`src/rtl/riscv_fetch_pkg.sv`:
```
// Shared types and constants for the instruction-fetch front end.
// fetch_entry_t is the default 32-bit queue entry; wider configurations define their own.
package riscv_fetch_pkg;

    localparam int unsigned PC_STEP = 4;
    localparam logic [31:0] NOP     = 32'h0000_0013;

    typedef struct packed {
        logic [31:0] pc;
        logic [31:0] instr;
    } fetch_entry_t;

endpackage

```
`src/rtl/fetch_fifo.sv`:
```
// Circular buffer of fetched entries with synchronous flush and registered head outputs.
// The head register always holds the oldest entry, or zero when the buffer is empty.
module fetch_fifo
    import riscv_fetch_pkg::*;
#(
    parameter int unsigned DEPTH   = 4,
    parameter type         entry_t = fetch_entry_t
) (
    input  logic                   clk,
    input  logic                   rst,
    input  logic                   flush,
    input  logic                   push,
    input  entry_t                 wdata,
    input  logic                   pop,
    output entry_t                 head,
    output logic                   valid,
    output logic [$clog2(DEPTH):0] count
);

    localparam int unsigned PW = $clog2(DEPTH);
    localparam int unsigned CW = PW + 1;

    entry_t          mem [DEPTH];
    logic [PW-1:0]   wr_ptr_q, rd_ptr_q, rd_next;
    logic [CW-1:0]   count_q, count_d;
    entry_t          head_q, head_d;
    logic            valid_q;
    logic            push_ok, pop_ok;

    assign pop_ok  = pop && (count_q != '0);
    assign push_ok = push && ((count_q != CW'(DEPTH)) || pop_ok);
    assign rd_next = rd_ptr_q + PW'(1);

    always_comb begin
        if (flush) begin
            count_d = '0;
        end else begin
            count_d = count_q + CW'(push_ok) - CW'(pop_ok);
        end
    end

    // A push lands directly in the head register when it becomes the oldest entry.
    always_comb begin
        head_d = head_q;
        if (flush || (count_d == '0)) begin
            head_d = '0;
        end else if (push_ok && ((count_q == '0) || ((count_q == CW'(1)) && pop_ok))) begin
            head_d = wdata;
        end else if (pop_ok) begin
            head_d = mem[rd_next];
        end
    end

    always_ff @(posedge clk or negedge rst) begin
        if (!rst) begin
            wr_ptr_q <= '0;
            rd_ptr_q <= '0;
            count_q  <= '0;
            head_q   <= '0;
            valid_q  <= 1'b0;
        end else begin
            count_q <= count_d;
            head_q  <= head_d;
            valid_q <= (count_d != '0);
            if (flush) begin
                wr_ptr_q <= '0;
                rd_ptr_q <= '0;
            end else begin
                if (push_ok) wr_ptr_q <= wr_ptr_q + PW'(1);
                if (pop_ok)  rd_ptr_q <= rd_next;
            end
        end
    end

    always_ff @(posedge clk) begin
        if (push_ok && !flush) begin
            mem[wr_ptr_q] <= wdata;
        end
    end

    assign head  = head_q;
    assign valid = valid_q;
    assign count = count_q;

endmodule

```
`src/rtl/fetch_queue.sv`:
```
// Instruction-fetch front end: owns the fetch PC, issues credit-limited in-order memory
// requests, buffers responses with their PCs and presents them to decode; redirect flushes.
module fetch_queue
    import riscv_fetch_pkg::*;
#(
    parameter int unsigned             ADDRESS_WIDTH = 32,
    parameter int unsigned             DATA_WIDTH    = 32,
    parameter int unsigned             DEPTH         = 4,
    parameter logic [ADDRESS_WIDTH-1:0] RESET_PC     = '0
) (
    input  logic                     clk,
    input  logic                     rst,
    output logic                     imem_req_valid,
    input  logic                     imem_req_ready,
    output logic [ADDRESS_WIDTH-1:0] imem_req_addr,
    input  logic                     imem_rsp_valid,
    input  logic [DATA_WIDTH-1:0]    imem_rsp_data,
    input  logic                     redirect,
    input  logic [ADDRESS_WIDTH-1:0] redirect_pc,
    output logic                     instr_valid,
    input  logic                     instr_ready,
    output logic [DATA_WIDTH-1:0]    instr,
    output logic [ADDRESS_WIDTH-1:0] instr_pc,
    output logic [ADDRESS_WIDTH-1:0] instr_pc_plus4
);

    localparam int unsigned CW = $clog2(DEPTH) + 1;
    localparam logic [ADDRESS_WIDTH-1:0] STEP = ADDRESS_WIDTH'(PC_STEP);

    typedef struct packed {
        logic [ADDRESS_WIDTH-1:0] pc;
        logic [DATA_WIDTH-1:0]    instr;
    } entry_t;

    logic [ADDRESS_WIDTH-1:0] fetch_pc_q, fetch_pc_d;
    logic [ADDRESS_WIDTH-1:0] rsp_pc_q, rsp_pc_d;
    logic [CW-1:0]            inflight_q, inflight_d;
    logic [CW-1:0]            drop_q, drop_d;
    logic [CW-1:0]            count;
    logic [CW:0]              used;
    logic                     has_credit;
    logic                     accept, rsp_fire, rsp_keep, pop;
    logic [ADDRESS_WIDTH-1:0] redirect_aligned;
    entry_t                   wdata, head;

    assign used             = {1'b0, count} + {1'b0, inflight_q};
    assign has_credit       = used < (CW + 1)'(DEPTH);
    assign imem_req_valid   = rst && has_credit && !redirect;
    assign imem_req_addr    = fetch_pc_q;
    assign accept           = imem_req_valid && imem_req_ready;
    // A response with nothing outstanding is a protocol error and is ignored.
    assign rsp_fire         = imem_rsp_valid && (inflight_q != '0);
    assign rsp_keep         = rsp_fire && !redirect && (drop_q == '0);
    assign pop              = instr_valid && instr_ready;
    assign redirect_aligned = redirect_pc & ~ADDRESS_WIDTH'(3);
    assign wdata            = '{pc: rsp_pc_q, instr: imem_rsp_data};

    always_comb begin
        fetch_pc_d = fetch_pc_q;
        rsp_pc_d   = rsp_pc_q;
        inflight_d = inflight_q;
        drop_d     = drop_q;
        if (redirect) begin
            fetch_pc_d = redirect_aligned;
            rsp_pc_d   = redirect_aligned;
            inflight_d = inflight_q - CW'(rsp_fire);
            // Every response still outstanding after a redirect belongs to the old stream.
            drop_d     = inflight_d;
        end else begin
            if (accept)   fetch_pc_d = fetch_pc_q + STEP;
            if (rsp_keep) rsp_pc_d   = rsp_pc_q + STEP;
            inflight_d = inflight_q + CW'(accept) - CW'(rsp_fire);
            if (rsp_fire && (drop_q != '0)) drop_d = drop_q - CW'(1);
        end
    end

    always_ff @(posedge clk or negedge rst) begin
        if (!rst) begin
            fetch_pc_q <= RESET_PC;
            rsp_pc_q   <= RESET_PC;
            inflight_q <= '0;
            drop_q     <= '0;
        end else begin
            fetch_pc_q <= fetch_pc_d;
            rsp_pc_q   <= rsp_pc_d;
            inflight_q <= inflight_d;
            drop_q     <= drop_d;
        end
    end

    fetch_fifo #(
        .DEPTH   (DEPTH),
        .entry_t (entry_t)
    ) u_fifo (
        .clk   (clk),
        .rst   (rst),
        .flush (redirect),
        .push  (rsp_keep),
        .wdata (wdata),
        .pop   (pop),
        .head  (head),
        .valid (instr_valid),
        .count (count)
    );

    assign instr          = head.instr;
    assign instr_pc       = head.pc;
    assign instr_pc_plus4 = instr_valid ? (head.pc + STEP) : '0;

    assert property (@(posedge clk) disable iff (!rst) imem_rsp_valid |-> (inflight_q != '0));
    assert property (@(posedge clk) disable iff (!rst) drop_q <= inflight_q);
    assert property (@(posedge clk) disable iff (!rst) inflight_q <= CW'(DEPTH));

endmodule

```
`config.mk`:
```
export PLATFORM = ihp-sg13g2
export DESIGN_NAME = fetch_queue
export DESIGN_NICKNAME = d
export VERILOG_FILES = /design/src/rtl/riscv_fetch_pkg.sv /design/src/rtl/fetch_fifo.sv /design/src/rtl/fetch_queue.sv
export SDC_FILE = /design/constraint.sdc
export NUM_CORES = 1
export LEC_CHECK = 0
export ABC_CLOCK_PERIOD_IN_PS = 1700
export CORE_ASPECT_RATIO = 0.75
export CORE_MARGIN = 20
export CORE_UTILIZATION = 25
export DETAILED_ROUTE_END_ITERATION = 6
export DONT_BUFFER_PORTS = 1
export GPL_TIMING_DRIVEN = 1
export PLACE_DENSITY = 0.44
export SYNTH_ARGS = -nofsm -noshare
export SYNTH_HDL_FRONTEND = slang
export SYNTH_SLANG_ARGS = --single-unit
export TNS_END_PERCENT = 30
```
`constraint.sdc`:
```
create_clock -name clk -period 1.7 [get_ports clk]
set_clock_uncertainty 0.15 [all_clocks]
set_input_delay 0.255 -clock clk [delete_from_list [all_inputs] [get_ports clk]]
set_output_delay 0.255 -clock clk [all_outputs]
set_load 0.005 [all_outputs]
```
== Word level (Yosys, flattened, before mapping) ==
Memory sizes are Yosys's and may differ from the RTL's.
Cells that the tools add are included.

* Bits in writable memories: 256
* Register bits after elaboration: 142
* Output and inout bits: 130
* Logic and storage cells: 74
* Bits in latches: 0
* ROM bits: 0
* Memories kept: 1

* Equal/unequal tests: 2
* Bitwise gates (word level): 0
* Multiply operators: 0
* Multiplexer cells: 18
* Div/mod/pow operators: 0
* $lt $le $gt $ge: 1
* Add/sub/neg operators: 12
* Shift-type cells: 0
* Reduce and logical (&&, ||, !) cells: 30

{| class="wikitable"
|+ Memories
! memory !! words !! width !! read ports !! clocked after memory_dff !! wr ports !! line !! text
|-
| u_fifo.mem || 4 || 64 || 1 || 0 || 1 || fetch_fifo.sv:23 || <nowiki>entry_t mem [DEPTH];</nowiki>
|}

{| class="wikitable"
|+ Operator list
! operator !! number
|-
| 64-bit two-way mux || 3
|-
| 32-bit two-way mux || 5
|-
| 32-bit by 3-bit adder with 32-bit output (second input constant) || 3
|-
| 3-bit nonzero test || 5
|-
| 1-bit logical AND || 13
|-
| 3-bit two-way mux || 4
|-
| 2-bit nonzero test || 5
|-
| 3-bit zero test || 3
|-
| 3-bit by 1-bit subtractor with 3-bit output || 3
|-
| 2-bit two-way mux || 4
|-
| 3-bit by 1-bit adder with 3-bit output || 2
|-
| 2-bit by 1-bit adder with 2-bit output (second input constant) || 2
|-
| 3-bit by 3-bit adder with 4-bit output || 1
|-
| 4-bit by 3-bit < comparator with 1-bit output (second input constant) || 1
|-
| 3-bit by 1-bit == test with 1-bit output (second input constant) || 1
|-
| 1-bit logical OR || 3
|-
| 3-bit != test (second input constant) || 1
|-
| 3-bit by 1-bit subtractor with 3-bit output (second input constant) || 1
|-
| 1-bit two-way mux || 2
|-
| 1-bit zero test || 1
|}

== Logic depth before layout (Yosys ltp) ==
Gate-level depths: netlist of run 1.

* Word-level depth: 11
* Gate-level depth with buffers: 10

== Hierarchy ==
Synthesis of run 1 repeated with hierarchy kept, for this count alone.

* Cell total of the unflattened synthesis: 1636
* Area, all modules: 36218.8 sq um

{| class="wikitable"
|+ By module, submodules not included
! module !! instances !! sequential area each (sq um) !! cells each !! area each (sq um)
|-
| fetch_fifo || 1 || 16068.3 || 1036 || 27457.3
|-
| fetch_queue || 1 || 3233.3 || 600 || 8761.4
|}

== Worst setup path after synthesis of run 1 ==
No wires, ideal clock.

* Kind: register to output
* Start: register u_fifo.head_q, in the netlist u_fifo.head[34]
* End: output port instr_pc_plus4[22]
* Setup slack: 0.141 ns
* Stages on the path, launching flop included: 10
* Arrival: 1.154 ns
* Path buffers: 4
* Path through: dfrbpq_1 > buf_4 > and4_1 > buf_4 > nand4_1 > buf_4 > buf_8 > nor4_1 > xnor2_1 > nor2b_1

* Cells in the longest elaborated chain, start to end: 2

{| class="wikitable"
|+ Ends and longest elaborated chain
! what !! line !! text
|-
| start: declaration || fetch_fifo.sv:26 || <nowiki>entry_t head_q, head_d;</nowiki>
|-
| start signal: assignment || fetch_fifo.sv:59 || <nowiki>head_q <= '0;</nowiki>
|-
| start signal: assignment || fetch_fifo.sv:63 || <nowiki>head_q <= head_d;</nowiki>
|-
| 32-bit by 3-bit adder with 32-bit output || fetch_queue.sv:108 || <nowiki>assign instr_pc_plus4 = instr_valid ? (head.pc + STEP) : '0;</nowiki>
|-
| 32-bit two-way mux || fetch_queue.sv:108 ||
|-
| end: declaration || fetch_queue.sv:24 || <nowiki>output logic [ADDRESS_WIDTH-1:0] instr_pc_plus4</nowiki>
|}

Every way passes these cells.

== Final worst setup path of run 1 ==
* Start: register u_fifo.head_q, in the netlist u_fifo.head[37]
* End: output port instr_pc_plus4[26]

The elaborated chain is that of the path after synthesis.

==> results.rst, run 1 <==
.. list-table::
   :header-rows: 1

   * - Metric
     - Value
   * - Via count of the first global-routing pass
     - around 14000
   * - Clock Path Buffers
     - 3
   * - Register clock-pin slew on the reported worst setup and hold paths
     - 0.03 ns
   * - DRC errors left
     - 0
   * - Pre-CTS setup slack
     - -0.3700 ns
   * - Sum of negative setup slack
     - -4.546 ns
   * - Effective utilization at floorplan
     - around a quarter
   * - Remaining Overflow, GRT
     - 0
   * - CP required
     - roughly 1.3 ns
   * - WL per Instance
     - between 40 and 50 um
   * - Core region area
     - between 100000 and 150000 um^2
   * - Clock tree from TritonCTS
     - built
   * - Ratio of cells with drive above 1 in the final layout
     - between 10% and 20%
   * - Gate family responsible for the most delay along the worst path
     - simple AND/OR/NAND/NOR gates
   * - Outcome
     - complete, but fails checks
   * - Clock root buffer
     - sg13g2_buf_16
   * - Clock network fraction of total power
     - between 30% and 40%
   * - Number of unique standard cell types used by synthesis
     - 39
   * - Number of vias per cell
     - between 6 and 7
   * - Number of nets still failing antenna checks after routing
     - 0
   * - Leading cell types in the layout, fill and taps excluded
     - sg13g2_dfrbpq_1 (384), sg13g2_mux2_1 (335), sg13g2_tiehi (248)
   * - Final count of pins violating max slew
     - 0
   * - Hpwl dp
     - about 64000 um
   * - Tightest Hold Check Type
     - input pin to async pin
   * - Die width
     - around 480 um
   * - Number of nets in the finished design
     - between 2000 and 2500
   * - Number of iterations in the first detailed-routing pass
     - 4
   * - Fin. Hold Viols
     - 45
   * - Share of the clock period used by the worst path after layout
     - 117.3%
   * - Remaining max-slew budget at the tightest pin
     - ~87%
   * - Final GP Congestion
     - around 0.53
   * - Transition time at the pin with the least slew margin
     - 0.3377 ns
   * - Maximum number of pins on one net before global-route repair
     - between 100 and 150
   * - Peak Freq
     - approximately 500 MHz
   * - Synth Warn #
     - 1
   * - Row count
     - 87
   * - Number of port buffers
     - 0
   * - Fraction of power consumed by sequential logic
     - 55.4%
   * - IR drop worst, VDD
     - 16890 uV
   * - DR vias
     - 13010
   * - Crit. End Element
     - primary output
   * - Final setup margin
     - -0.2939 ns
   * - TritonCTS sink count
     - 385
   * - Setup repair after global routing missed its margin
     - true
   * - Post-synthesis instance total
     - 1677
   * - Tmin final
     - 1.994 ns
   * - LEAKAGE
     - 6710 nW
   * - Floorplan die height
     - between 300 and 400 um
   * - Slowest cell on the critical path
     - sg13g2_and4_2
   * - Arrival time worst endpoint
     - 1.59 ns
   * - Total of flip-flops plus latches after synthesis
     - approximately 390
   * - Crit path buf inv count
     - 3
   * - Combinational Power Share
     - between 10% and 20%
   * - Startpoint Class
     - flip-flop
   * - Final-report setup violation count
     - 21
   * - Wire length of the first global-routing pass
     - ~120000 um
   * - Area growth from synthesis to final layout
     - 15.90%
   * - Overall routing resource usage
     - under 10%
   * - Tap cells
     - 0
   * - Total of max-cap violations
     - 0
   * - CTS H-tree lvls
     - 3
   * - Fin Hold WS
     - -0.04581 ns
   * - Wire length reported by the detailed router
     - approximately 86000 um
   * - Number of antenna violations at the first check in global routing
     - 0
   * - Number of max-fanout violations in the final report
     - 0
   * - Synthesized area per cell
     - about 22 um^2
   * - Critical Setup Path Class
     - flip-flop to primary output
   * - Most common cell after layout, fill and taps aside
     - sg13g2_dfrbpq_1
   * - Maximum cell stage delay along the critical path
     - 0.22 ns
   * - Power per cell area
     - around 630 nW/um^2
   * - Worst-skew pair later-pin latency
     - 0.30 ns
   * - End-of-flow core utilization
     - 29.37%
   * - Initial detailed-routing violation count
     - 380
   * - Switching power as a share of total power
     - about a fifth
   * - Switching pwr
     - ~5.0 mW
   * - Violations in the final reports
     - negative hold slack, negative setup slack
   * - Internal Power
     - between 20 and 25 mW
   * - IO Count
     - 200
   * - Largest fanout on the critical path
     - 6
   * - CP Cell Sequence
     - and4_2, nand4_1, buf_4, buf_8, buf_2, nor4_2, xor2_1, and2_1
   * - Sequential-to-total area share from yosys stat
     - between 50% and 60%
   * - Cell area after synthesis
     - 36960 um^2
   * - Cts bufs inserted
     - 58
   * - Area enclosed by the die boundary
     - approximately 180000 um^2
## power groups by stage
stage / Sequential, mW / Clock (mW) / Combinational [mW]
2_1_floorplan: 14.8 / 0 / 2.70
3_3_place_gp: 15.0 / 0 / 3.18
3_5_place_dp: 15.0 / 0 / 3.20
4_1_cts: 14.9 / 8.69 / 3.40
5_1_grt: 15.0 / 9.04 / 3.79
6_report: 14.9 / 8.55 / 3.43
## metal layers
metal	GRT usage, %	vias to the layer above	wire length, um
Metal2	11.83	6090	37890
Metal4	0	0	475
Metal1	-	6830	-
Metal5	0	-	0
Metal3	12.34	86	47220
## cells in the mapped netlist
library cell     count  area share (%)
sg13g2_a21o_1        6            0.21
sg13g2_a21oi_1      14            0.34
sg13g2_a221oi_1      2           0.079
sg13g2_a22oi_1       6            0.18
sg13g2_and2_1       39            0.96
sg13g2_and3_1       10            0.34
sg13g2_and3_2        1           0.034
sg13g2_and4_1       13            0.51
sg13g2_buf_1        98             1.9
sg13g2_buf_16       24             2.9
sg13g2_buf_2        60             1.5
sg13g2_buf_4        23            0.90
sg13g2_buf_8        25             1.6
sg13g2_dfrbpq_1    385              51
sg13g2_inv_1        27            0.40
sg13g2_mux2_1      335              16
sg13g2_mux4_1       62             6.4
sg13g2_nand2_1      55             1.1
sg13g2_nand2_2       2           0.059
sg13g2_nand2b_1      2           0.049
sg13g2_nand3_1      49             1.2
sg13g2_nand3b_1      9            0.31
sg13g2_nand4_1      31            0.91
sg13g2_nor2_1      140             2.7
sg13g2_nor2_2        1           0.029
sg13g2_nor2b_1      18            0.44
sg13g2_nor2b_2       1           0.034
sg13g2_nor3_1       83             2.0
sg13g2_nor3_2        2           0.088
sg13g2_nor4_1       17            0.50
sg13g2_nor4_2        7            0.41
sg13g2_o21ai_1      43             1.1
sg13g2_or2_1         5            0.12
sg13g2_or3_1         4            0.14
sg13g2_or4_1         4            0.16
sg13g2_tiehi         1           0.020
sg13g2_tielo         1           0.020
sg13g2_xnor2_1      37             1.5
sg13g2_xor2_1       35             1.4
## cell families after synthesis
kind of cell / share of synthesized area, %
compound gates: 1.860
xor+xnor: 2.828
buf+inv: 9.239
flops: 51.03
mux: 22.84
other cells: 0.03927
simple gates: 12.17
## metrics by stage
step,hold slack (ns),total power [mW],instance area [um^2],std cells
6_report,-0.04581,26.88,42840,2124
5_1_grt,0.01592,27.85,42830,2123
4_1_cts,0.0002512,27.00,42540,2104
3_5_place_dp,0.1592,18.21,38110,1960
3_3_place_gp,0.1578,18.16,38110,1960
2_1_floorplan,0.1306,17.45,38760,1925
## repair_timing
action,CTS,global route
hold endpoints to repair,226,2
pin swaps,20,17
setup endpoints to repair,38,220
resized for setup,26,39
hold buffers,74,1
setup buffers,5,12
## area by class of cell
| cell class | instances | area [um^2] |
|---|---|---|
| clock inverters | 1 | 5.443 |
| repair buffers | 361 | 4191 |
| tie cells | 250 | 1814 |
| inverters | 27 | 147.0 |
| fillers | 9436 | 103000 |
| flip-flops and latches | 385 | 18860 |
| multi-input cells | 1033 | 14820 |
| clock buffers | 66 | 2994 |
| diodes | 1 | 5.443 |
## state kept, by name, summed over array words and instances (netlist names)
name	cells
drop_q	3
u_fifo.rd_ptr_q	2
inflight_q	3
u_fifo.count	3
u_fifo.mem	248
rsp_pc_q	30
u_fifo.wr_ptr_q	2
u_fifo.head	63
imem_req_addr	30
u_fifo.valid	1
## worst paths after layout
path                                             start                       endpoint  slack [ns]  depth (start not counted)
min                                                rst  imem_req_addr[27]$_DFFE_PN0P_       -0.05                          0
max                        u_fifo.head[37]$_DFFE_PN0P_             instr_pc_plus4[26]       -0.29                          8
min in group clk                              redirect  imem_req_addr[30]$_DFFE_PN0P_       -0.01                          2
min reg2reg                u_fifo.mem[1][11]$_DFFE_PP_    u_fifo.mem[1][11]$_DFFE_PP_        0.16                          1
max in group asynchronous                          rst       rsp_pc_q[12]$_DFFE_PN0P_        0.48                          3
max reg2reg                    inflight_q[2]$_DFF_PN0_    u_fifo.mem[1][29]$_DFFE_PP_        0.05                          7
Power figures use the tool's default switching activity.
==> run 2: changes to the inputs <==
PLACE_DENSITY = 0.42   (was 0.44)
==> results.rst, run 2 (synthesis results as in run 1) <==
.. list-table::
   :header-rows: 1

   * - Metric
     - Value
   * - Crit. End Element
     - primary output
   * - Startpoint Class
     - flip-flop
   * - Reg2reg start
     - drop_q[0]$_DFFE_PN0P_
   * - Leading cell types in the layout, fill and taps excluded
     - sg13g2_dfrbpq_1 (383), sg13g2_mux2_1 (335), sg13g2_tiehi (248)
   * - Number of antenna violations at the first check in global routing
     - 1
   * - Arrival time worst endpoint
     - 1.49 ns
   * - DR vias
     - between 10000 and 15000
   * - Die width
     - 484.0 um
   * - Hpwl dp
     - 65590 um
   * - Largest fanout on the critical path
     - 7
   * - LEAKAGE
     - 6718 nW
   * - Fin. Hold Viols
     - 57
   * - Number of nets in the finished design
     - 2160
   * - Total power after layout
     - approximately 27 mW
   * - Maximum number of pins on one net before global-route repair
     - around 140
   * - Final GP Congestion
     - between 0.5 and 0.6
   * - Violations in the final reports
     - negative hold slack, negative setup slack
   * - Wire length reported by the detailed router
     - 86430 um
   * - Outcome
     - complete, but fails checks
   * - Most common cell after layout, fill and taps aside
     - sg13g2_dfrbpq_1
   * - WL per Instance
     - a little over 40 um
   * - Pre-CTS setup slack
     - -0.02574 ns
   * - DRC errors left
     - 0
   * - Worst-skew pair later-pin latency
     - ~0.30 ns
   * - Clock Path Buffers
     - 3
   * - Worst r2r dst
     - u_fifo.mem[3][4]$_DFFE_PP_
   * - Critical Setup Path Class
     - flip-flop to primary output
   * - Transition time at the pin with the least slew margin
     - 0.3019 ns
   * - Via count of the first global-routing pass
     - ~14000
   * - IO Count
     - 200
   * - Register with the most flip-flops
     - u_fifo.mem
   * - Core region area
     - between 100000 and 150000 um^2
   * - Total of max-cap violations
     - 0
   * - Clock tree from TritonCTS
     - built
   * - CP required
     - approximately 1.3 ns
   * - Power per cell area
     - roughly 630 nW/um^2
   * - Initial detailed-routing violation count
     - roughly 400
   * - Total non-filler cell area in the finished layout
     - between 40000 and 50000 um^2
   * - Effective utilization at floorplan
     - 25.34%
   * - Number of fillers in the final layout
     - between 9000 and 10000
   * - Antenna Diode Count
     - 0
   * - Peak Freq
     - roughly 530 MHz
   * - Remaining max-slew budget at the tightest pin
     - approximately 88%
   * - Flip-flop count of the largest register after layout
     - roughly 250
   * - TritonCTS sink count
     - approximately 390
   * - Final setup margin
     - -0.1914 ns
   * - Number of nets still failing antenna checks after routing
     - 0
   * - Depth of the worst register-to-register path
     - 8
   * - Tmin final
     - 1.891 ns
   * - Area enclosed by the die boundary
     - ~180000 um^2
   * - CTS H-tree lvls
     - 3
   * - Area growth from synthesis to final layout
     - 15.81%
   * - Number of max-fanout violations in the final report
     - 0
   * - Number of port buffers
     - 0
   * - Final count of pins violating max slew
     - 0
   * - Minimum setup slack among reg-to-reg paths
     - around 0.050 ns
   * - Cts bufs inserted
     - 58
   * - Wire length of the first global-routing pass
     - 124100 um
   * - Register clock-pin slew on the reported worst setup and hold paths
     - around 0.03 ns
   * - Ratio of cells with drive above 1 in the final layout
     - around 11%
   * - Tap cells
     - 0
   * - Tightest Hold Check Type
     - input pin to async pin
   * - Remaining Overflow, GRT
     - 0
   * - Floorplan die height
     - 373.0 um
   * - Number of iterations in the first detailed-routing pass
     - 4
   * - Final-report setup violation count
     - 20
   * - Cell Count, Final, Fillers Out
     - ~2100
   * - Row count
     - 87
   * - Share of the clock period used by the worst path after layout
     - 111.3%
   * - Area after detailed placement
     - about 38000 um^2
   * - Setup repair after global routing missed its margin
     - true
   * - Overall routing resource usage
     - roughly 6%
   * - Number of vias per cell
     - between 6 and 7
   * - IR drop worst, VDD
     - 6918 uV
   * - Fin Hold WS
     - -0.04929 ns
   * - Placed cell count
     - between 1500 and 2000
   * - Clock root buffer
     - sg13g2_buf_16
-- run 2: cell count changes in the layout (fill, tap and decap cells not counted), moves of 5 or more --
cell	previous run	this run
sg13g2_buf_2	43	48
sg13g2_dlygate4sd3_1	75	68
sg13g2_buf_4	34	22
sg13g2_buf_1	177	147
sg13g2_buf_8	30	48
-- run 2: how the worst max path moves through the flow --
stage	start	to	slack [ns]	depth (start not counted)
finish	u_fifo.head[37]$_DFFE_PN0P_	instr_pc_plus4[21]	-0.19	7
CTS	u_fifo.head[34]$_DFFE_PN0P_	instr_pc_plus4[22]	-0.29	8
detailed placement	u_fifo.head[37]$_DFFE_PN0P_	instr_pc_plus4[22]	-0.03	8
global route	u_fifo.head[37]$_DFFE_PN0P_	instr_pc_plus4[21]	-0.31	7
global placement	u_fifo.head[37]$_DFFE_PN0P_	instr_pc_plus4[22]	-0.07	8
floorplan	u_fifo.head[34]$_DFFE_PN0P_	instr_pc_plus4[22]	0.14	9
-- run 2: power breakdown --
part / internal (mW) / switching, mW
Sequential: 14.3 / 0.590
Clock: 5.64 / 2.93
Combinational: 1.82 / 1.50
Total: 21.8 / 5.02
-- run 2: metal layers --
metal / vias to the layer above / GRT usage (%) / wire [um]
Metal1: 6781 / - / -
Metal2: 6104 / 12.48 / 39360
Metal3: 91 / 12.11 / 46700
Metal4: 0 / 0 / 373
Metal5: - / 0 / 0
-- run 2: timing repair --
item                                    CTS  global route
pin swaps                                 9            20
setup buffers                             3             6
resized for setup                        25            40
hold endpoints to repair                219             1
hold buffers                             67             1
endpoints found under the setup margin   25           106
-- run 2: area by class of cell --
cell class | instances | area [um^2] | share of cell area [%]
sequential | 385 | 18860 | 44.07
tie | 250 | 1814 | 4.239
inverter | 27 | 147.0 | 0.3433
clock inverter | 1 | 5.443 | 0.01272
clock buffer | 66 | 2994 | 6.994
timing repair buffer | 335 | 4155 | 9.707
multi-input combinational | 1033 | 14830 | 34.63
-- run 2: stage by stage --
stage / TNS (ns) / utilization [%]
6_report: -2.403 / 29.35
5_1_grt: -5.977 / 29.35
4_1_cts: -4.505 / 29.13
3_5_place_dp: -0.03742 / 26.21
3_3_place_gp: -0.07439 / 26.21
2_1_floorplan: 0 / -
-- run 2: worst max-delay path, cell delays in order (launching register included) --
cell and delay, ns:
sg13g2_dfrbpq_2 0.19, sg13g2_and4_2 0.21, sg13g2_nand4_1 0.11, sg13g2_buf_4 0.13, sg13g2_buf_16 0.09, sg13g2_nor3_2 0.10, sg13g2_xnor2_1 0.20, sg13g2_and2_1 0.16
==> run 3: changes to the inputs <==
SYNTH_HIERARCHICAL = 1   (was default)
==> results.rst, run 3 <==
.. list-table::
   :header-rows: 1

   * - Metric
     - Value
   * - Outcome
     - complete, but fails checks
   * - Violations in the final reports
     - negative hold slack, negative setup slack
   * - Sequential-to-total area share from yosys stat
     - between 50% and 60%
   * - Ratio of cells with drive above 1 in the final layout
     - approximately an eighth
   * - Pre-CTS setup slack
     - -0.2457 ns
   * - Fin. Hold Viols
     - 48
   * - Effective utilization at floorplan
     - around a quarter
   * - Wire length reported by the detailed router
     - 82960 um
   * - Switching pwr
     - roughly 4.8 mW
   * - Final GP Congestion
     - roughly 0.52
   * - Tmin final
     - between 1.5 and 2 ns
   * - Remaining Overflow, GRT
     - 0
   * - Area enclosed by the die boundary
     - about 180000 um^2
   * - Leading cell types in the layout, fill and taps excluded
     - sg13g2_dfrbpq_1 (393), sg13g2_mux2_1 (276), sg13g2_tiehi (256)
   * - Clock tree from TritonCTS
     - built
   * - Switching power as a share of total power
     - ~18%
   * - Worst-skew pair later-pin latency
     - ~0.3 ns
   * - Peak Freq
     - between 500 and 600 MHz
   * - Most area-hungry cell type in the Yosys netlist
     - sg13g2_dfrbpq_1
   * - Placed cell count
     - roughly 2100
   * - Number of max-fanout violations in the final report
     - 0
   * - Final count of pins violating max slew
     - 0
   * - Register with the most flip-flops
     - u_fifo/mem
   * - Via count of the first global-routing pass
     - between 15000 and 20000
   * - Wire length of the first global-routing pass
     - 121200 um
   * - Synth cell count leaders
     - sg13g2_dfrbpq_1 (394), sg13g2_mux2_1 (276), sg13g2_nand2_1 (125)
   * - Number of vias per cell
     - 6.208
   * - Cell Count, Final, Fillers Out
     - between 2000 and 2500
   * - Share of the clock period used by the worst path after layout
     - 113.4%
   * - CP required
     - 1.29 ns
   * - Total of max-cap violations
     - 0
   * - Die width
     - between 400 and 500 um
   * - Most common cell after layout, fill and taps aside
     - sg13g2_dfrbpq_1
   * - Combinational Power Share
     - around an eighth
   * - Arrival time worst endpoint
     - 1.52 ns
   * - Cell area after synthesis
     - between 30000 and 40000 um^2
   * - Power per cell area
     - a little under 600 nW/um^2
   * - TritonCTS sink count
     - just under 400
   * - CTS H-tree lvls
     - 3
   * - Fraction of power consumed by sequential logic
     - between 50% and 60%
   * - Total power after layout
     - 26.91 mW
   * - Area after detailed placement
     - roughly 40000 um^2
   * - Clock network fraction of total power
     - about a third
   * - Area share of the leading cell type in the synthesized netlist
     - 53.29%
   * - Hpwl dp
     - between 60000 and 70000 um
   * - Synthesized area per cell
     - ~22 um^2
   * - Area growth from synthesis to final layout
     - 25.69%
   * - Primary FF master, synth
     - sg13g2_dfrbpq_1
   * - Transition time at the pin with the least slew margin
     - between 0.3 and 0.4 ns
   * - Final-report setup violation count
     - 311
   * - Number of antenna violations at the first check in global routing
     - 1
   * - Remaining max-slew budget at the tightest pin
     - between 80% and 90%
   * - Synth Warn #
     - 4
   * - Antenna Diode Count
     - 0
   * - Internal Power
     - ~22 mW
   * - Largest fanout on the critical path
     - 8
   * - Initial detailed-routing violation count
     - just under 600
   * - Cts bufs inserted
     - between 50 and 60
   * - Floorplan die height
     - between 300 and 400 um
   * - Maximum number of pins on one net before global-route repair
     - 117
   * - Row count
     - 86
   * - Overall routing resource usage
     - 5.983%
   * - DR vias
     - around 14000
   * - Total of flip-flops plus latches after synthesis
     - approximately 400
   * - Clock Path Buffers
     - 3
   * - Startpoint Class
     - flip-flop
   * - Number of nets in the finished design
     - 2298
   * - Final setup margin
     - -0.2270 ns
   * - Fin Hold WS
     - -0.05492 ns
   * - LEAKAGE
     - 6416 nW
   * - Number of iterations in the first detailed-routing pass
     - 4
   * - Total non-filler cell area in the finished layout
     - 45530 um^2
   * - Tightest Hold Check Type
     - input pin to async pin
   * - Number of port buffers
     - 0
   * - Register clock-pin slew on the reported worst setup and hold paths
     - around 0.03 ns
   * - WL per Instance
     - 37.15 um
   * - Flip-flop count of the largest register after layout
     - around 260
   * - Tap cells
     - 0
   * - Setup repair after global routing missed its margin
     - true
   * - Cell types with the largest area share after synthesis
     - sg13g2_dfrbpq_1 (53%), sg13g2_mux2_1 (14%), sg13g2_mux4_1 (6.7%)
   * - Critical Setup Path Class
     - flip-flop to primary output
   * - DRC errors left
     - 0
   * - Number of nets still failing antenna checks after routing
     - 0
   * - Most frequent cell after synthesis
     - sg13g2_dfrbpq_1
   * - IO Count
     - 200
   * - Core region area
     - between 100000 and 150000 um^2
   * - Crit. End Element
     - primary output
   * - IR drop worst, VDD
     - ~12000 uV
   * - Clock root buffer
     - sg13g2_buf_16
   * - Number of unique standard cell types used by synthesis
     - 37
   * - Post-synthesis instance total
     - 1636
run 3: worst max-delay path, cell delays in order, from the launching register on:
cell and delay [ns]:
sg13g2_dfrbpq_1 0.18, sg13g2_and4_2 0.22, sg13g2_nand4_1 0.19, sg13g2_buf_4 0.17, sg13g2_buf_8 0.09, sg13g2_nor4_2 0.10, sg13g2_xor2_1 0.14, sg13g2_and2_1 0.12
run 3: logic make-up (layout without fill, tap and decap cells):
family	Yosys count	count (layout)	share of synthesized area (%)
flops	394	394	53.29
compound gates	207	207	6.331
buf+inv	236	567	7.058
xor+xnor	69	69	2.765
simple gates	388	388	9.954
mux	340	340	20.56
other cells	2	268	0.04008
run 3: metrics by stage:
stage | setup TNS (ns) | util, %
finish | -28.60 | 31.89
global placement | -32.55 | 27.72
floorplan | -26.29 | -
detailed placement | -41.76 | 27.72
CTS | -18.42 | 31.52
global route | -67.61 | 31.89
run 3: path summary, 6_finish.rpt:
check                      cells past startpoint                             to  slack [ns]                         from
setup / recovery                               7             instr_pc_plus4[27]       -0.23  u_fifo/head[34]$_DFFE_PN0P_
hold / removal                                 0  imem_req_addr[26]$_DFFE_PN0P_       -0.05                          rst
setup reg to reg                              11    u_fifo/mem[0][41]$_DFFE_PP_       -0.15        drop_q[0]$_DFFE_PN0P_
hold reg to reg                                1    u_fifo/mem[2][22]$_DFFE_PP_        0.16  u_fifo/mem[2][22]$_DFFE_PP_
max in group asynchronous                      4        rsp_pc_q[4]$_DFFE_PN0P_        0.36                          rst
min in group clk                               1       rsp_pc_q[21]$_DFFE_PN0P_       -0.05                     redirect
run 3: timing repair:
| item | CTS | global route |
|---|---|---|
| pin swaps | 62 | 33 |
| setup buffers | 20 | 12 |
| hold buffers | 66 | 0 |
| hold endpoints to repair | 245 | 0 |
| resized for setup | 118 | 57 |
| endpoints found under the setup margin | 312 | 368 |
run 3: area by class of cell:
type,instances,area [um^2]
Sequential cell,394,19300
Inverter,99,551.6
Timing Repair Buffer,402,6104
Tie cell,268,1945
Clock buffer,66,2994
Fill cell,9019,97250
Multi-Input combinational cell,1004,14630
run 3: metal layers:
| metal | global-route usage (%) | share of wire, % | routed length [um] |
|---|---|---|---|
| Metal2 | 12.81 | 48 | 39930 |
| Metal3 | 11.21 | 51 | 42210 |
| Metal4 | 0.002343 | 0.98 | 816 |
| Metal5 | 0 | 0 | 0 |
run 3: power groups by stage:
| stage | Combinational [mW] | Sequential (mW) | Clock (mW) |
|---|---|---|---|
| final | 3.27 | 15.1 | 8.58 |
| after CTS | 3.20 | 15.1 | 8.74 |
| after global routing | 3.59 | 15.2 | 9.10 |
| after detailed placement | 2.83 | 15.2 | 0 |
| after global placement | 2.80 | 15.1 | 0 |
| after floorplan | 2.07 | 15.0 | 0 |
